===== src/rtl/serial_collector_if.sv =====
// Bundles the serial link inputs, the word handshake and the display/status
// outputs of serial_collector.
interface serial_collector_if #(
  parameter int WIDTH = 8
);
  logic             bitin;
  logic             strobe;
  logic             ack;
  logic             abort;
  logic [WIDTH-1:0] partial;
  logic [4:0]       count;
  logic [WIDTH-1:0] data;
  logic             valid;
  logic             done;
  logic             overrun;
  logic [6:0]       hexnumber1;
  logic [6:0]       hexnumber2;

  modport master (
    output bitin, strobe, ack, abort,
    input  partial, count, data, valid, done, overrun, hexnumber1, hexnumber2
  );

  modport slave (
    input  bitin, strobe, ack, abort,
    output partial, count, data, valid, done, overrun, hexnumber1, hexnumber2
  );
endinterface


===== src/rtl/serial_collector.sv =====
// LSB-first serial-to-parallel receiver with a double-buffered holding
// register, valid/ack handshake, overrun flag and seven-segment display.
module hex2seven_seg (
  input  logic [3:0] hex,
  output logic [6:0] seg
);
  // Active-low segments, bit order {g,f,e,d,c,b,a}.
  always_comb begin
    seg = 7'h7f;
    case (hex)
      4'h0: seg = ~7'h3f;
      4'h1: seg = ~7'h06;
      4'h2: seg = ~7'h5b;
      4'h3: seg = ~7'h4f;
      4'h4: seg = ~7'h66;
      4'h5: seg = ~7'h6d;
      4'h6: seg = ~7'h7d;
      4'h7: seg = ~7'h07;
      4'h8: seg = ~7'h7f;
      4'h9: seg = ~7'h6f;
      4'ha: seg = ~7'h77;
      4'hb: seg = ~7'h7c;
      4'hc: seg = ~7'h39;
      4'hd: seg = ~7'h5e;
      4'he: seg = ~7'h79;
      4'hf: seg = ~7'h71;
    endcase
  end
endmodule

module serial_collector #(
  parameter int WIDTH = 8
) (
  input logic clk,
  input logic reset,
  serial_collector_if.slave bus
);
  typedef enum logic [1:0] {
    EMPTY      = 2'b00,
    RECV       = 2'b01,
    READY      = 2'b10,
    READY_RECV = 2'b11
  } state_t;

  state_t           state;
  state_t           next_state;
  logic [WIDTH-1:0] partial_q;
  logic [WIDTH-1:0] data_q;
  logic [4:0]       count_q;
  logic             done_q;
  logic             overrun_q;
  logic             valid;
  logic             last_bit;
  logic [WIDTH-1:0] shifted;
  logic [15:0]      data_ext;

  assign last_bit = (count_q == 5'(WIDTH - 1));
  assign shifted  = {bus.bitin, partial_q[WIDTH-1:1]};

  always_ff @(posedge clk) begin
    if (!reset) state <= EMPTY;
    else        state <= next_state;
  end

  // The state is {holding-register valid, partial word in progress}; abort
  // only drops the partial word, so the valid half survives it.
  always_comb begin
    logic next_valid;
    logic next_recv;
    next_valid = (state == READY) || (state == READY_RECV);
    next_recv  = (state == RECV)  || (state == READY_RECV);
    if (bus.abort) begin
      next_recv = 1'b0;
    end else begin
      if (bus.strobe && last_bit) next_valid = 1'b1;
      else if (bus.ack)           next_valid = 1'b0;
      if (bus.strobe)             next_recv  = !last_bit;
    end
    next_state = state_t'({next_valid, next_recv});
  end

  always_comb begin
    valid = (state == READY) || (state == READY_RECV);
  end

  // A completing strobe with ack in the same cycle retires the old word, so
  // only an unacknowledged valid word counts as overrun.
  always_ff @(posedge clk) begin
    if (!reset) begin
      partial_q <= '0;
      count_q   <= '0;
      data_q    <= '0;
      done_q    <= 1'b0;
      overrun_q <= 1'b0;
    end else begin
      done_q <= 1'b0;
      if (bus.abort) begin
        partial_q <= '0;
        count_q   <= '0;
        overrun_q <= 1'b0;
      end else if (bus.strobe) begin
        if (last_bit) begin
          data_q    <= shifted;
          partial_q <= '0;
          count_q   <= '0;
          done_q    <= 1'b1;
          if (valid && !bus.ack) overrun_q <= 1'b1;
        end else begin
          partial_q <= shifted;
          count_q   <= count_q + 5'd1;
        end
      end
    end
  end

  assign bus.partial = partial_q;
  assign bus.count   = count_q;
  assign bus.data    = data_q;
  assign bus.valid   = valid;
  assign bus.done    = done_q;
  assign bus.overrun = overrun_q;

  // Zero-extension makes display bits above WIDTH read as 0.
  assign data_ext = 16'(data_q);

  hex2seven_seg u_hex_lo (
    .hex(data_ext[3:0]),
    .seg(bus.hexnumber1)
  );

  hex2seven_seg u_hex_hi (
    .hex(data_ext[7:4]),
    .seg(bus.hexnumber2)
  );
endmodule


===== src/flat_wrapper.sv =====
// flat-port wrapper written by rule: the top's interface ports become plain ports
module serial_collector_flat 
#(
  parameter int WIDTH = 8
)
  (clk, reset, bus_bitin, bus_strobe, bus_ack, bus_abort, bus_partial, bus_count, bus_data, bus_valid, bus_done, bus_overrun, bus_hexnumber1, bus_hexnumber2);
  serial_collector_if #(.WIDTH(WIDTH)) bus_i ();
  input logic clk;
  input logic reset;
  input wire logic [$bits(bus_i.bitin)-1:0] bus_bitin;
  input wire logic [$bits(bus_i.strobe)-1:0] bus_strobe;
  input wire logic [$bits(bus_i.ack)-1:0] bus_ack;
  input wire logic [$bits(bus_i.abort)-1:0] bus_abort;
  output wire logic [$bits(bus_i.partial)-1:0] bus_partial;
  output wire logic [$bits(bus_i.count)-1:0] bus_count;
  output wire logic [$bits(bus_i.data)-1:0] bus_data;
  output wire logic [$bits(bus_i.valid)-1:0] bus_valid;
  output wire logic [$bits(bus_i.done)-1:0] bus_done;
  output wire logic [$bits(bus_i.overrun)-1:0] bus_overrun;
  output wire logic [$bits(bus_i.hexnumber1)-1:0] bus_hexnumber1;
  output wire logic [$bits(bus_i.hexnumber2)-1:0] bus_hexnumber2;
  assign bus_i.bitin = bus_bitin;
  assign bus_i.strobe = bus_strobe;
  assign bus_i.ack = bus_ack;
  assign bus_i.abort = bus_abort;
  assign bus_partial = bus_i.partial;
  assign bus_count = bus_i.count;
  assign bus_data = bus_i.data;
  assign bus_valid = bus_i.valid;
  assign bus_done = bus_i.done;
  assign bus_overrun = bus_i.overrun;
  assign bus_hexnumber1 = bus_i.hexnumber1;
  assign bus_hexnumber2 = bus_i.hexnumber2;
  serial_collector #(.WIDTH(WIDTH)) u_core (.clk(clk), .reset(reset), .bus(bus_i));
endmodule

===== config.mk =====
export PLATFORM = asap7
export DESIGN_NAME = serial_collector_flat
export DESIGN_NICKNAME = d
export VERILOG_FILES = /design/src/rtl/serial_collector_if.sv /design/src/rtl/serial_collector.sv /design/src/flat_wrapper.sv
export SDC_FILE = /design/constraint.sdc
export NUM_CORES = 1
export LEC_CHECK = 0
export BUFFER_PORTS_ARGS = -buffer_cell BUFx2_ASAP7_75t_R
export CAP_MARGIN = 20
export CORE_ASPECT_RATIO = 0.6
export CORE_UTILIZATION = 50
export CORNER = BC
export DETAILED_ROUTE_END_ITERATION = 8
export PLACE_DENSITY = 0.72
export SLEW_MARGIN = 20
export SYNTH_ARGS = -nofsm -noshare
export SYNTH_HDL_FRONTEND = slang
export SYNTH_SLANG_ARGS = --single-unit

===== constraint.sdc =====
# times in ps, capacitances in fF
create_clock -name clk -period 767 [get_ports clk]
set_clock_uncertainty 15 [all_clocks]
set_input_delay 76.7 -clock clk [delete_from_list [all_inputs] [get_ports clk]]
set_output_delay 76.7 -clock clk [all_outputs]
set_load 2 [all_outputs]

Word level (Yosys, flattened, before mapping)
Memory sizes are Yosys's and may differ from the RTL's. A register that Yosys moved wholly into a read port is not among the register bits.
Cells that the tools add are included.
- flip-flop bits (word level): 25
- ROM bits: 224
- input port bits: 6
- output and inout port bits: 38
- logic and storage cells: 38
- memories: 2
- add/sub/neg operators: 1
- eq/ne operators: 4
- muxes and demuxes: 11
- bitwise operators: 3
- reductions and logical operators: 10
- memories (name ; depth ; width ; rd ports ; clocked after Yosys merged registers in ; write ports ; RTL line ; source):
    (no name shown) ; 16 ; 7 ; 1 ; 1 ; 0 ; serial_collector.sv:10 ; case (hex)
    (no name shown) ; 16 ; 7 ; 1 ; 1 ; 0 ; serial_collector.sv:10 ;
- operators by type and width (cell ; count):
    $mux W4 ; 4
    $mux W8 ; 1
    $reduce_and A3 Y1 ; 2
    $add A5 B1 Y5 const B ; 1
    $eq A5 B3 Y1 const B ; 1
    $mux W1 ; 5
    $mux W5 ; 1
    $eq A2 B2 Y1 const B ; 2
    $not A1 Y1 ; 3
    $reduce_or A3 Y1 ; 1
    $eq A2 B1 Y1 const B ; 1
    $logic_and A1 B1 Y1 ; 2
    $logic_not A1 Y1 ; 2
    $logic_or A1 B1 Y1 ; 2
    $reduce_or A2 Y1 ; 1

Logic depth before layout (Yosys ltp)
Gate-level depths: netlist (run 1).
- word-level depth: 5
- gate-level depth with buffers: 10
- gate-level depth less buffers: 7

Hierarchy
From an unflattened synthesis (run 1), not the netlist that was laid out.
- cell total of the unflattened synthesis: 190
- area, all modules: 22.162 µm²
- by module, submodules not included (module ; instances ; cells each ; area each (µm²) ; sequential area each (µm²)):
    serial_collector ; 1 ; 116 ; 14.667 ; 6.998
    hex2seven_seg ; 2 ; 37 ; 3.747 ; 0.000

Least setup slack after synthesis (run 1)
Ideal clock, no wire load.
- path type: input to register
- start point: input bus_strobe
- end point: register, netlist name u_core.u_hex_lo.seg[6]
- setup time: 15.4 ps
- arrival: 234.0 ps
- data required time: 736.6 ps
- slack: 502.6 ps
- cell stages on the path: 8
- path buffers: 1
- cells stage by stage: INVx1 OR5x1 BUFx6f AO221x2 INVx5 AND3x1 AO21x1 AO32x1
- cells in the longest elaborated chain, start to end: 3
- ends and longest elaborated chain (item ; RTL line ; source):
    start: declaration ; flat_wrapper.sv:11 ; input wire logic [$bits(bus_i.strobe)-1:0] bus_strobe;
    $reduce_and A3 Y1 (no line) ; -- ;
    $mux W4 (no line) (2 in a row) ; -- ;
Every way passes these cells.
A chain may end at the register's enable or synchronous reset.

Worst setup path after layout (run 1)
- start point: input bus_strobe
- end point: register, netlist name u_core.u_hex_lo.seg[6]
- cells in the longest elaborated chain, start to end: 3
- ends and longest elaborated chain (item):
    $reduce_and A3 Y1 (no line)
    $mux W4 (no line) (2 in a row)
Every way passes these cells.

==> results of run 1 <==
-- power by group --
group	total (mW)	internal, mW	switching, mW	leakage (nW)
registers	0.0747	0.0744	0.000345	6.19
logic	0.00543	0.00189	0.00353	14.0
clock network	0.0529	0.0272	0.0258	0.723
total	0.133	0.103	0.0296	21.0
-- logic make-up (layout without fill, tap and decap cells) --
family,Yosys count,after routing,share of synthesized area
adder cells (fa/ha/maj),1,1,0.00486
flip-flops,38,38,0.411
AO/OA/AOI/OAI,53,53,0.230
buffers and inverters,63,103,0.128
AND/OR/NAND/NOR,67,67,0.227
-- registers in the layout, summed over array words and instances (netlist names) --
| signal | cells |
|---|---|
| u_core.u_hex_hi.seg | 7 |
| u_core.u_hex_lo.seg | 7 |
| u_core.bus.partial | 8 |
| u_core.state | 1 |
| u_core.bus.done | 1 |
| u_core.bus.count | 5 |
| u_core.bus.overrun | 1 |
| u_core.bus.data | 8 |
-- worst max-delay path by stage --
stage / start / to / slack, ps / depth (start not counted)
2_1_floorplan: bus_strobe / u_core.u_hex_lo.seg[6] / 503 / 8
3_3_place_gp: bus_strobe / u_core.u_hex_lo.seg[6] / 438 / 8
3_5_place_dp: bus_strobe / u_core.u_hex_lo.seg[6] / 435 / 8
4_1_cts: bus_strobe / u_core.u_hex_lo.seg[6] / 481 / 8
5_1_grt: bus_strobe / u_core.u_hex_lo.seg[6] / 470 / 8
6_report: bus_strobe / u_core.u_hex_lo.seg[6] / 476 / 8
-- cell type report --
cell class / instances / area [um^2]
clock buffer: 7 / 0.831
clock inverter: 1 / 0.0729
fill: 298 / 19.8
inverter: 52 / 2.46
multi-input combinational: 121 / 12.5
sequential: 38 / 11.1
tap: 40 / 1.17
timing repair buffer: 43 / 3.13
-- worst min-delay path: cells and delay by family (launching register included) --
kind	cells	cell delay, ps
buffers and inverters	1	6
flip-flops	1	37
AO/OA/AOI/OAI	1	14
-- per-layer routing --
layer | global-route usage | wire [um] | vias to the layer above
M5 | 0.0285 | 20 | 0
M3 | 0.107 | 192 | 202
M1 | - | - | 821
M7 | 0 | 0 | -
M6 | 0 | 0 | 0
M4 | 0.0301 | 91 | 30
M2 | 0.208 | 220 | 985
-- placed cells by master, fill, tap and decap left out, drive strengths merged --
cell type / count
AND2: 17
AND3: 21
AND4: 6
AND5: 1
AO21: 16
AO22: 1
AO221: 9
AO32: 3
AOI21: 4
BUF: 50
DFFHQN: 38
INV: 53
MAJ: 1
NAND2: 8
NOR2: 3
OA21: 7
OA211: 3
OA22: 1
OAI21: 1
OAI22: 8
OR2: 2
OR3: 5
OR4: 3
OR5: 1
-- through the flow --
stage	cells	setup slack (ps)	hold WS [ps]
2_1_floorplan	222	503	30.8
3_3_place_gp	294	438	28.1
3_5_place_dp	294	435	28.4
4_1_cts	302	481	29.3
5_1_grt	302	470	31.7
6_report	302	476	28.9
==> flow_summary.json, run 1 <==
{
  "status": "completed",
  "r2r-end": "u_core.u_hex_lo.seg[6]",
  "coreArea_um2": 51.0,
  "worst_path_most_repeated_cell": "INVx1",
  "dieArea_um2": 88.3,
  "synth.top_cells.by_count": "INVx1, DFFHQNx1, AND3x1",
  "critical_path.cell_chain": "BUFx2, INVx1, OR5x1, AO221x1, INVx1, AND3x1, AO21x1, AO32x1",
  "cp.arrival_ps": 306,
  "rsz0062_at_grt": "false",
  "ctsHoldBuffers": 0,
  "cp-start-kind": "primary input",
  "finalCoreUtilization": 0.611,
  "postSynthAreaPerCell_um2": 0.122,
  "rrSetupSlack_ps": 487,
  "setup_violations": 0,
  "r2r_cells": 7,
  "rr_startpoint": "u_core.bus.count[2]",
  "drt_iter0_drc": 79,
  "synth-seq-cells": 38,
  "fmax_mhz": 3440,
  "hold_violations": 0,
  "synth_area_leaders": "DFFHQNx1, INVx1, AND3x1, AND2x2, AO21x1",
  "layout_min_cycle_time_ps": 291,
  "area_delta_synth_final_pct": 15.6,
  "die_y_um": 7.69,
  "tns_ps": 0,
  "final_nets": 267,
  "worstSkewPairLatency_ps": 39,
  "yosysMostFrequentCell": "INVx1",
  "routed_via_density": 6.75,
  "grt_pass1_wl_um": 853,
  "hpwl_um": 403,
  "hold_path.class": "register to register",
  "io_buffer_count": 43,
  "async_reset_ff_frac": 0,
  "grt_max_degree": 15,
  "crit_buf_inv": 3,
  "hold_path_end": "u_core.bus.overrun",
  "placed_area_um2": 30.3,
  "worstMarginPinSlew_ps": 71.7,
  "vias": 2038,
  "numCtsBuffers": 5,
  "synth_cell_types": 32,
  "grt_usage": 0.0755,
  "cts_resized": 0,
  "yosysWarnings": 1,
  "synthCells": 222,
  "required_ps": 782,
  "path_class": "primary input to register",
  "io_pins": 44,
  "slowest_stage": "OR5x1",
  "postRouteAntennaNets": 0,
  "drt_first_pass_iters": 4,
  "routed_wirelength_um": 525,
  "cts_tree": "built",
  "drive_gt1_frac": 0.359,
  "cp-end-kind": "register",
  "powerDensity_nw_per_um2": 4270,
  "final_cell_area_um2": 31.2,
  "place_congestion": 0.579,
  "ir_worst_vdd_uv": 1440,
  "cts_sinks": 38,
  "critPathMaxStageDelay_ps": 56,
  "p_leak_nw": 21.0,
  "grt_pass1_vias": 1831,
  "synth_top_area_cell": "DFFHQNx1",
  "clk_pin_slew_ps": 27,
  "ys_seq_area_frac": 0.411,
  "syn_area_um2": 27.0,
  "wl_per_cell_um": 1.74,
  "cp_max_fo": 13,
  "root_buffer": "BUFx2",
  "initial_utilization": 0.529,
  "slew_headroom": 0.776,
  "postCtsSetupRepairBufs": 0,
  "synth.top_cell.area_share": 0.411,
  "fin_crit_sh": 0.379,
  "min_path_cells": 2,
  "drc": 0,
  "drv_cap": 0,
  "maxSlewViolCount": 0,
  "syn_nets": 228,
  "die_w_um": 11.5,
  "clk_path_buf_depth": 2,
  "htreeDepth": 2,
  "synth_flop_cell": "DFFHQNx1",
  "overflow": 0,
  "antennaDiodeCount": 0,
  "total_power_mw": 0.133,
  "critPathTopFamily": "simple AND/OR/NAND/NOR gates",
  "worstHoldStart": "u_core.bus.overrun",
  "fp-row-count": 20
}
No activity file was read; power rests on OpenSTA's default activity.
==> run 2, diff against run 1 <==
==> constraint.sdc (replaced) <==
# times in ps, capacitances in fF
create_clock -name clk -period 270 [get_ports clk]
set_clock_uncertainty 15 [all_clocks]
set_input_delay 27 -clock clk [delete_from_list [all_inputs] [get_ports clk]]
set_output_delay 27 -clock clk [all_outputs]
set_load 2 [all_outputs]
==> flow_summary.json, run 2 (synthesized netlist as in run 1, its figures left out) <==
{
  "status": "completed",
  "worst_slack_ps": 16.1,
  "grt_usage": 0.0783,
  "dp_slack_ps": 14.8,
  "wl_m2_um": 263,
  "cp-end-kind": "register",
  "path_class": "register to register",
  "routed_wirelength_um": 560,
  "worstMarginPinSlew_ps": 72.7,
  "cp.arrival_ps": 269,
  "dieArea_um2": 88.3,
  "fp-row-count": 20,
  "drv_cap": 0,
  "numCtsBuffers": 5,
  "routed_via_density": 6.80,
  "rsz0062_at_grt": "false",
  "antennaDiodeCount": 0,
  "tns_ps": 0,
  "slew_headroom": 0.773,
  "required_ps": 285,
  "overflow": 0,
  "m4_length_um": 76,
  "wl_m3_um": 197,
  "mostFrequentLayoutCell": "BUFx2",
  "htreeDepth": 2,
  "wl_per_cell_um": 1.79,
  "cts_tree": "built",
  "die_y_um": 7.69,
  "postRouteAntennaNets": 0,
  "clk_path_buf_depth": 2,
  "final_cell_mix": "BUFx2, INVx1, DFFHQNx1, AND3x1, AND2x2",
  "slowest_stage": "OR5x1",
  "p_leak_nw": 21.8,
  "die_w_um": 11.5,
  "clk_pin_slew_ps": 26,
  "cts_sinks": 38,
  "critPathMaxStageDelay_ps": 57,
  "grt_pass1_wl_um": 873,
  "fin_crit_sh": 0.941,
  "vias": 2129,
  "hpwl_um": 435,
  "maxSlewViolCount": 0,
  "area_delta_synth_final_pct": 18.3,
  "setup_violations": 0,
  "drt_first_pass_iters": 2,
  "coreArea_um2": 51.0,
  "layout_min_cycle_time_ps": 254,
  "stdcell_count": 313,
  "critical_path.cell_chain": "OR2x2, OR5x1, AO221x2, INVx5, AND3x1, AO21x1, AO32x1",
  "powerDensity_nw_per_um2": 11000,
  "ir_worst_vdd_uv": 3840,
  "postCtsSetupRepairBufs": 0,
  "hold_violations": 0,
  "total_power_mw": 0.352,
  "drive_gt1_frac": 0.385,
  "place_congestion": 0.592,
  "top_layer_used": "M5",
  "drt_iter0_drc": 72,
  "drc": 0,
  "fmax_mhz": 3940,
  "n_fill_cell": 305,
  "initial_utilization": 0.529,
  "hold_path.class": "primary input to register",
  "final_nets": 278,
  "cp-start-kind": "register",
  "worstSkewPairLatency_ps": 38,
  "grt_pass1_vias": 1789,
  "whs_ps": 2.88,
  "grt_max_degree": 15,
  "dp_cells": 301,
  "cp_max_fo": 13,
  "io_pins": 44,
  "io_buffer_count": 43,
  "root_buffer": "BUFx2"
}
## run 2: critical path: cells and delay by family (launching register included)
family	cells	cell delay, ps
buffers and inverters	1	12
and+or+nand+nor	3	97
AOI/OAI and AO/OA	3	77
DFF	1	41
## run 2: power breakdown
group	internal, mW	total [mW]	switching, mW
sequential	0.211	0.212	0.000961
clock	0.0516	0.122	0.0708
combinational	0.00680	0.0175	0.0107
## run 2: area by class of cell
type	count	area [um^2]	area share
sequential	38	11.1	0.347
tap	40	1.17	0.0365
clock buffer	8	0.714	0.0224
multi-input combinational	121	12.5	0.390
timing repair buffer	54	4.04	0.127
inverter	52	2.46	0.0772
## run 2: worst paths after layout
check | start | endpoint | slack [ps] | cells after the start
setup / recovery | u_core.bus.count[1] | u_core.u_hex_lo.seg[6] | 16 | 7
setup reg to reg | u_core.bus.count[1] | u_core.u_hex_lo.seg[6] | 16 | 7
hold reg to reg | u_core.bus.overrun | u_core.bus.overrun | 30 | 2
hold / removal | bus_ack | u_core.bus.overrun | 3 | 4
## run 2: what timing repair did
action                    CTS  global route
hold buffers                4             0
hold endpoints to repair    5             0
gates resized for setup     0             0
## run 2: through the flow
step | cell area [um^2] | util
6_report | 31.9 | 0.625
3_3_place_gp | 30.9 | 0.606
4_1_cts | 31.9 | 0.625
3_5_place_dp | 30.9 | 0.606
2_1_floorplan | 27.0 | -
5_1_grt | 31.9 | 0.625
## run 2: layer usage
metal	track usage	vias up
M2	0.218	1071
M3	0.110	183
M7	0	-
M1	-	843
M4	0.0346	32
M6	0	0
M5	0.0246	0
==> run 3, diff against run 2 <==
==> constraint.sdc (replaced) <==
# times in ps, capacitances in fF
create_clock -name clk -period 250 [get_ports clk]
set_clock_uncertainty 15 [all_clocks]
set_input_delay 25 -clock clk [delete_from_list [all_inputs] [get_ports clk]]
set_output_delay 25 -clock clk [all_outputs]
set_load 2 [all_outputs]
==> flow_summary.json, run 3 (synthesized netlist as in run 1, its figures left out) <==
{
  "required_ps": 266,
  "grt_pass1_vias": 1853,
  "slew_headroom": 0.775,
  "final_cell_mix": "BUFx2, INVx1, DFFHQNx1, AND3x1, AND2x2",
  "root_buffer": "BUFx2",
  "cts_resized": 0,
  "final_cell_area_um2": 32.8,
  "stdcell_count": 323,
  "routed_wirelength_um": 526,
  "mostFrequentLayoutCell": "BUFx2",
  "antennaDiodeCount": 0,
  "drc": 0,
  "drt_iter0_drc": 84,
  "drive_gt1_frac": 0.406,
  "critPathTopFamily": "simple AND/OR/NAND/NOR gates",
  "numCtsBuffers": 5,
  "worstMarginPinSlew_ps": 72.0,
  "hold_path.class": "primary input to register",
  "clk_path_buf_depth": 2,
  "fin_crit_sh": 0.964,
  "finalCoreUtilization": 0.644,
  "grt_max_degree": 15,
  "io_pins": 44,
  "status": "completed",
  "initial_utilization": 0.529,
  "critPathMaxStageDelay_ps": 41,
  "place_congestion": 0.589,
  "register_area_um2": 11.1,
  "coreArea_um2": 51.0,
  "layout_min_cycle_time_ps": 241,
  "startpoint": "u_core.bus.count[1]",
  "slowest_stage": "DFFHQNx1",
  "wl_per_cell_um": 1.63,
  "crit_end": "u_core.u_hex_lo.seg[0]",
  "multi_input_area_um2": 12.5,
  "cts_sinks": 38,
  "postCtsSetupRepairBufs": 0,
  "cts_tree": "built",
  "dieArea_um2": 88.3,
  "whs_ps": 3.98,
  "critical_path.cell_chain": "OR2x2, OR5x1, BUFx3, AO221x1, INVx2, AND2x2, AND2x2, OR3x1",
  "cp-end-kind": "register",
  "io_buffer_count": 43,
  "worst_path_most_repeated_cell": "AND2x2",
  "maxSlewViolCount": 0,
  "cp_num_cells": 8,
  "grt_pass1_wl_um": 864,
  "tns_ps": 0,
  "path_class": "register to register",
  "rrSetupSlack_ps": 9,
  "hold_violations": 0,
  "ctsHoldBuffers": 4,
  "clk_pin_slew_ps": 26,
  "overflow": 0,
  "die_w_um": 11.5,
  "ir_worst_vdd_uv": 4430,
  "cp-start-kind": "register",
  "drt_first_pass_iters": 3,
  "p_leak_nw": 23.2,
  "routed_via_density": 6.52,
  "rsz0062_at_grt": "false",
  "hpwl_um": 422,
  "grt_usage": 0.0760,
  "dp_cells": 310,
  "worstSkewPairLatency_ps": 38,
  "n_fill_cell": 282,
  "fmax_mhz": 4150,
  "setup_violations": 0,
  "rr_startpoint": "u_core.bus.count[1]",
  "cp_max_fo": 9,
  "die_y_um": 7.69,
  "crit_buf_inv": 2,
  "r2r_cells": 8,
  "postRouteAntennaNets": 0,
  "htreeDepth": 2,
  "final_nets": 288,
  "drv_cap": 0,
  "r2r-end": "u_core.u_hex_lo.seg[0]",
  "area_delta_synth_final_pct": 21.7,
  "placed_area_um2": 31.7,
  "fp-row-count": 20,
  "cp.arrival_ps": 257,
  "vias": 2106,
  "powerDensity_nw_per_um2": 11900
}
## run 3: cell count changes in the layout (fill, tap and decap cells not counted)
cell    delta
BUFx4f     -2
BUFx3      +9
BUFx2      +2
BUFx12     +1
## run 3: report_power, final
group	switching (mW)	internal [mW]	total, mW
combinational	0.0114	0.00796	0.0194
sequential	0.00102	0.228	0.229
clock	0.0748	0.0686	0.143
## run 3: per-layer routing
| layer | wire length, um | share of wire | GRT usage | vias up |
|---|---|---|---|---|
| M7 | 0 | 0 | 0 | - |
| M4 | 82 | 0.16 | 0.0332 | 32 |
| M1 | - | - | - | 863 |
| M2 | 242 | 0.46 | 0.208 | 1030 |
| M5 | 18 | 0.034 | 0.0265 | 0 |
| M3 | 183 | 0.35 | 0.108 | 181 |
| M6 | 0 | 0 | 0 | 0 |
## run 3: metrics by stage
step / setup WS, ps / power (mW)
2_1_floorplan: 1.07 / 0.252
3_3_place_gp: 9.48 / 0.256
3_5_place_dp: 8.73 / 0.256
4_1_cts: 10.1 / 0.392
5_1_grt: 2.87 / 0.400
6_report: 8.97 / 0.392
## run 3: how the worst min path moves through the flow
stage | startpoint | slack (ps) | depth (start not counted) | end
after floorplan | bus_ack | 20 | 2 | u_core.bus.overrun
after global placement | u_core.bus.overrun | 28 | 2 | u_core.bus.overrun
after detailed placement | u_core.bus.overrun | 28 | 2 | u_core.bus.overrun
after CTS | bus_ack | 0.3 | 4 | u_core.bus.overrun
after global routing | bus_abort | 3 | 3 | u_core.state[1]
final | bus_abort | 4 | 3 | u_core.state[1]
## run 3: cell type report
type	count	area share
clock buffers	8	0.0240
inverters	52	0.0750
multi-input cells	121	0.379
flip-flops and latches	38	0.337
well taps	40	0.0355
repair buffers	64	0.149
## run 3: worst min-delay path: cells and delay by family
kind	cells	cell delay [ps]
AO/OA/AOI/OAI	2	33
buffers and inverters	1	13
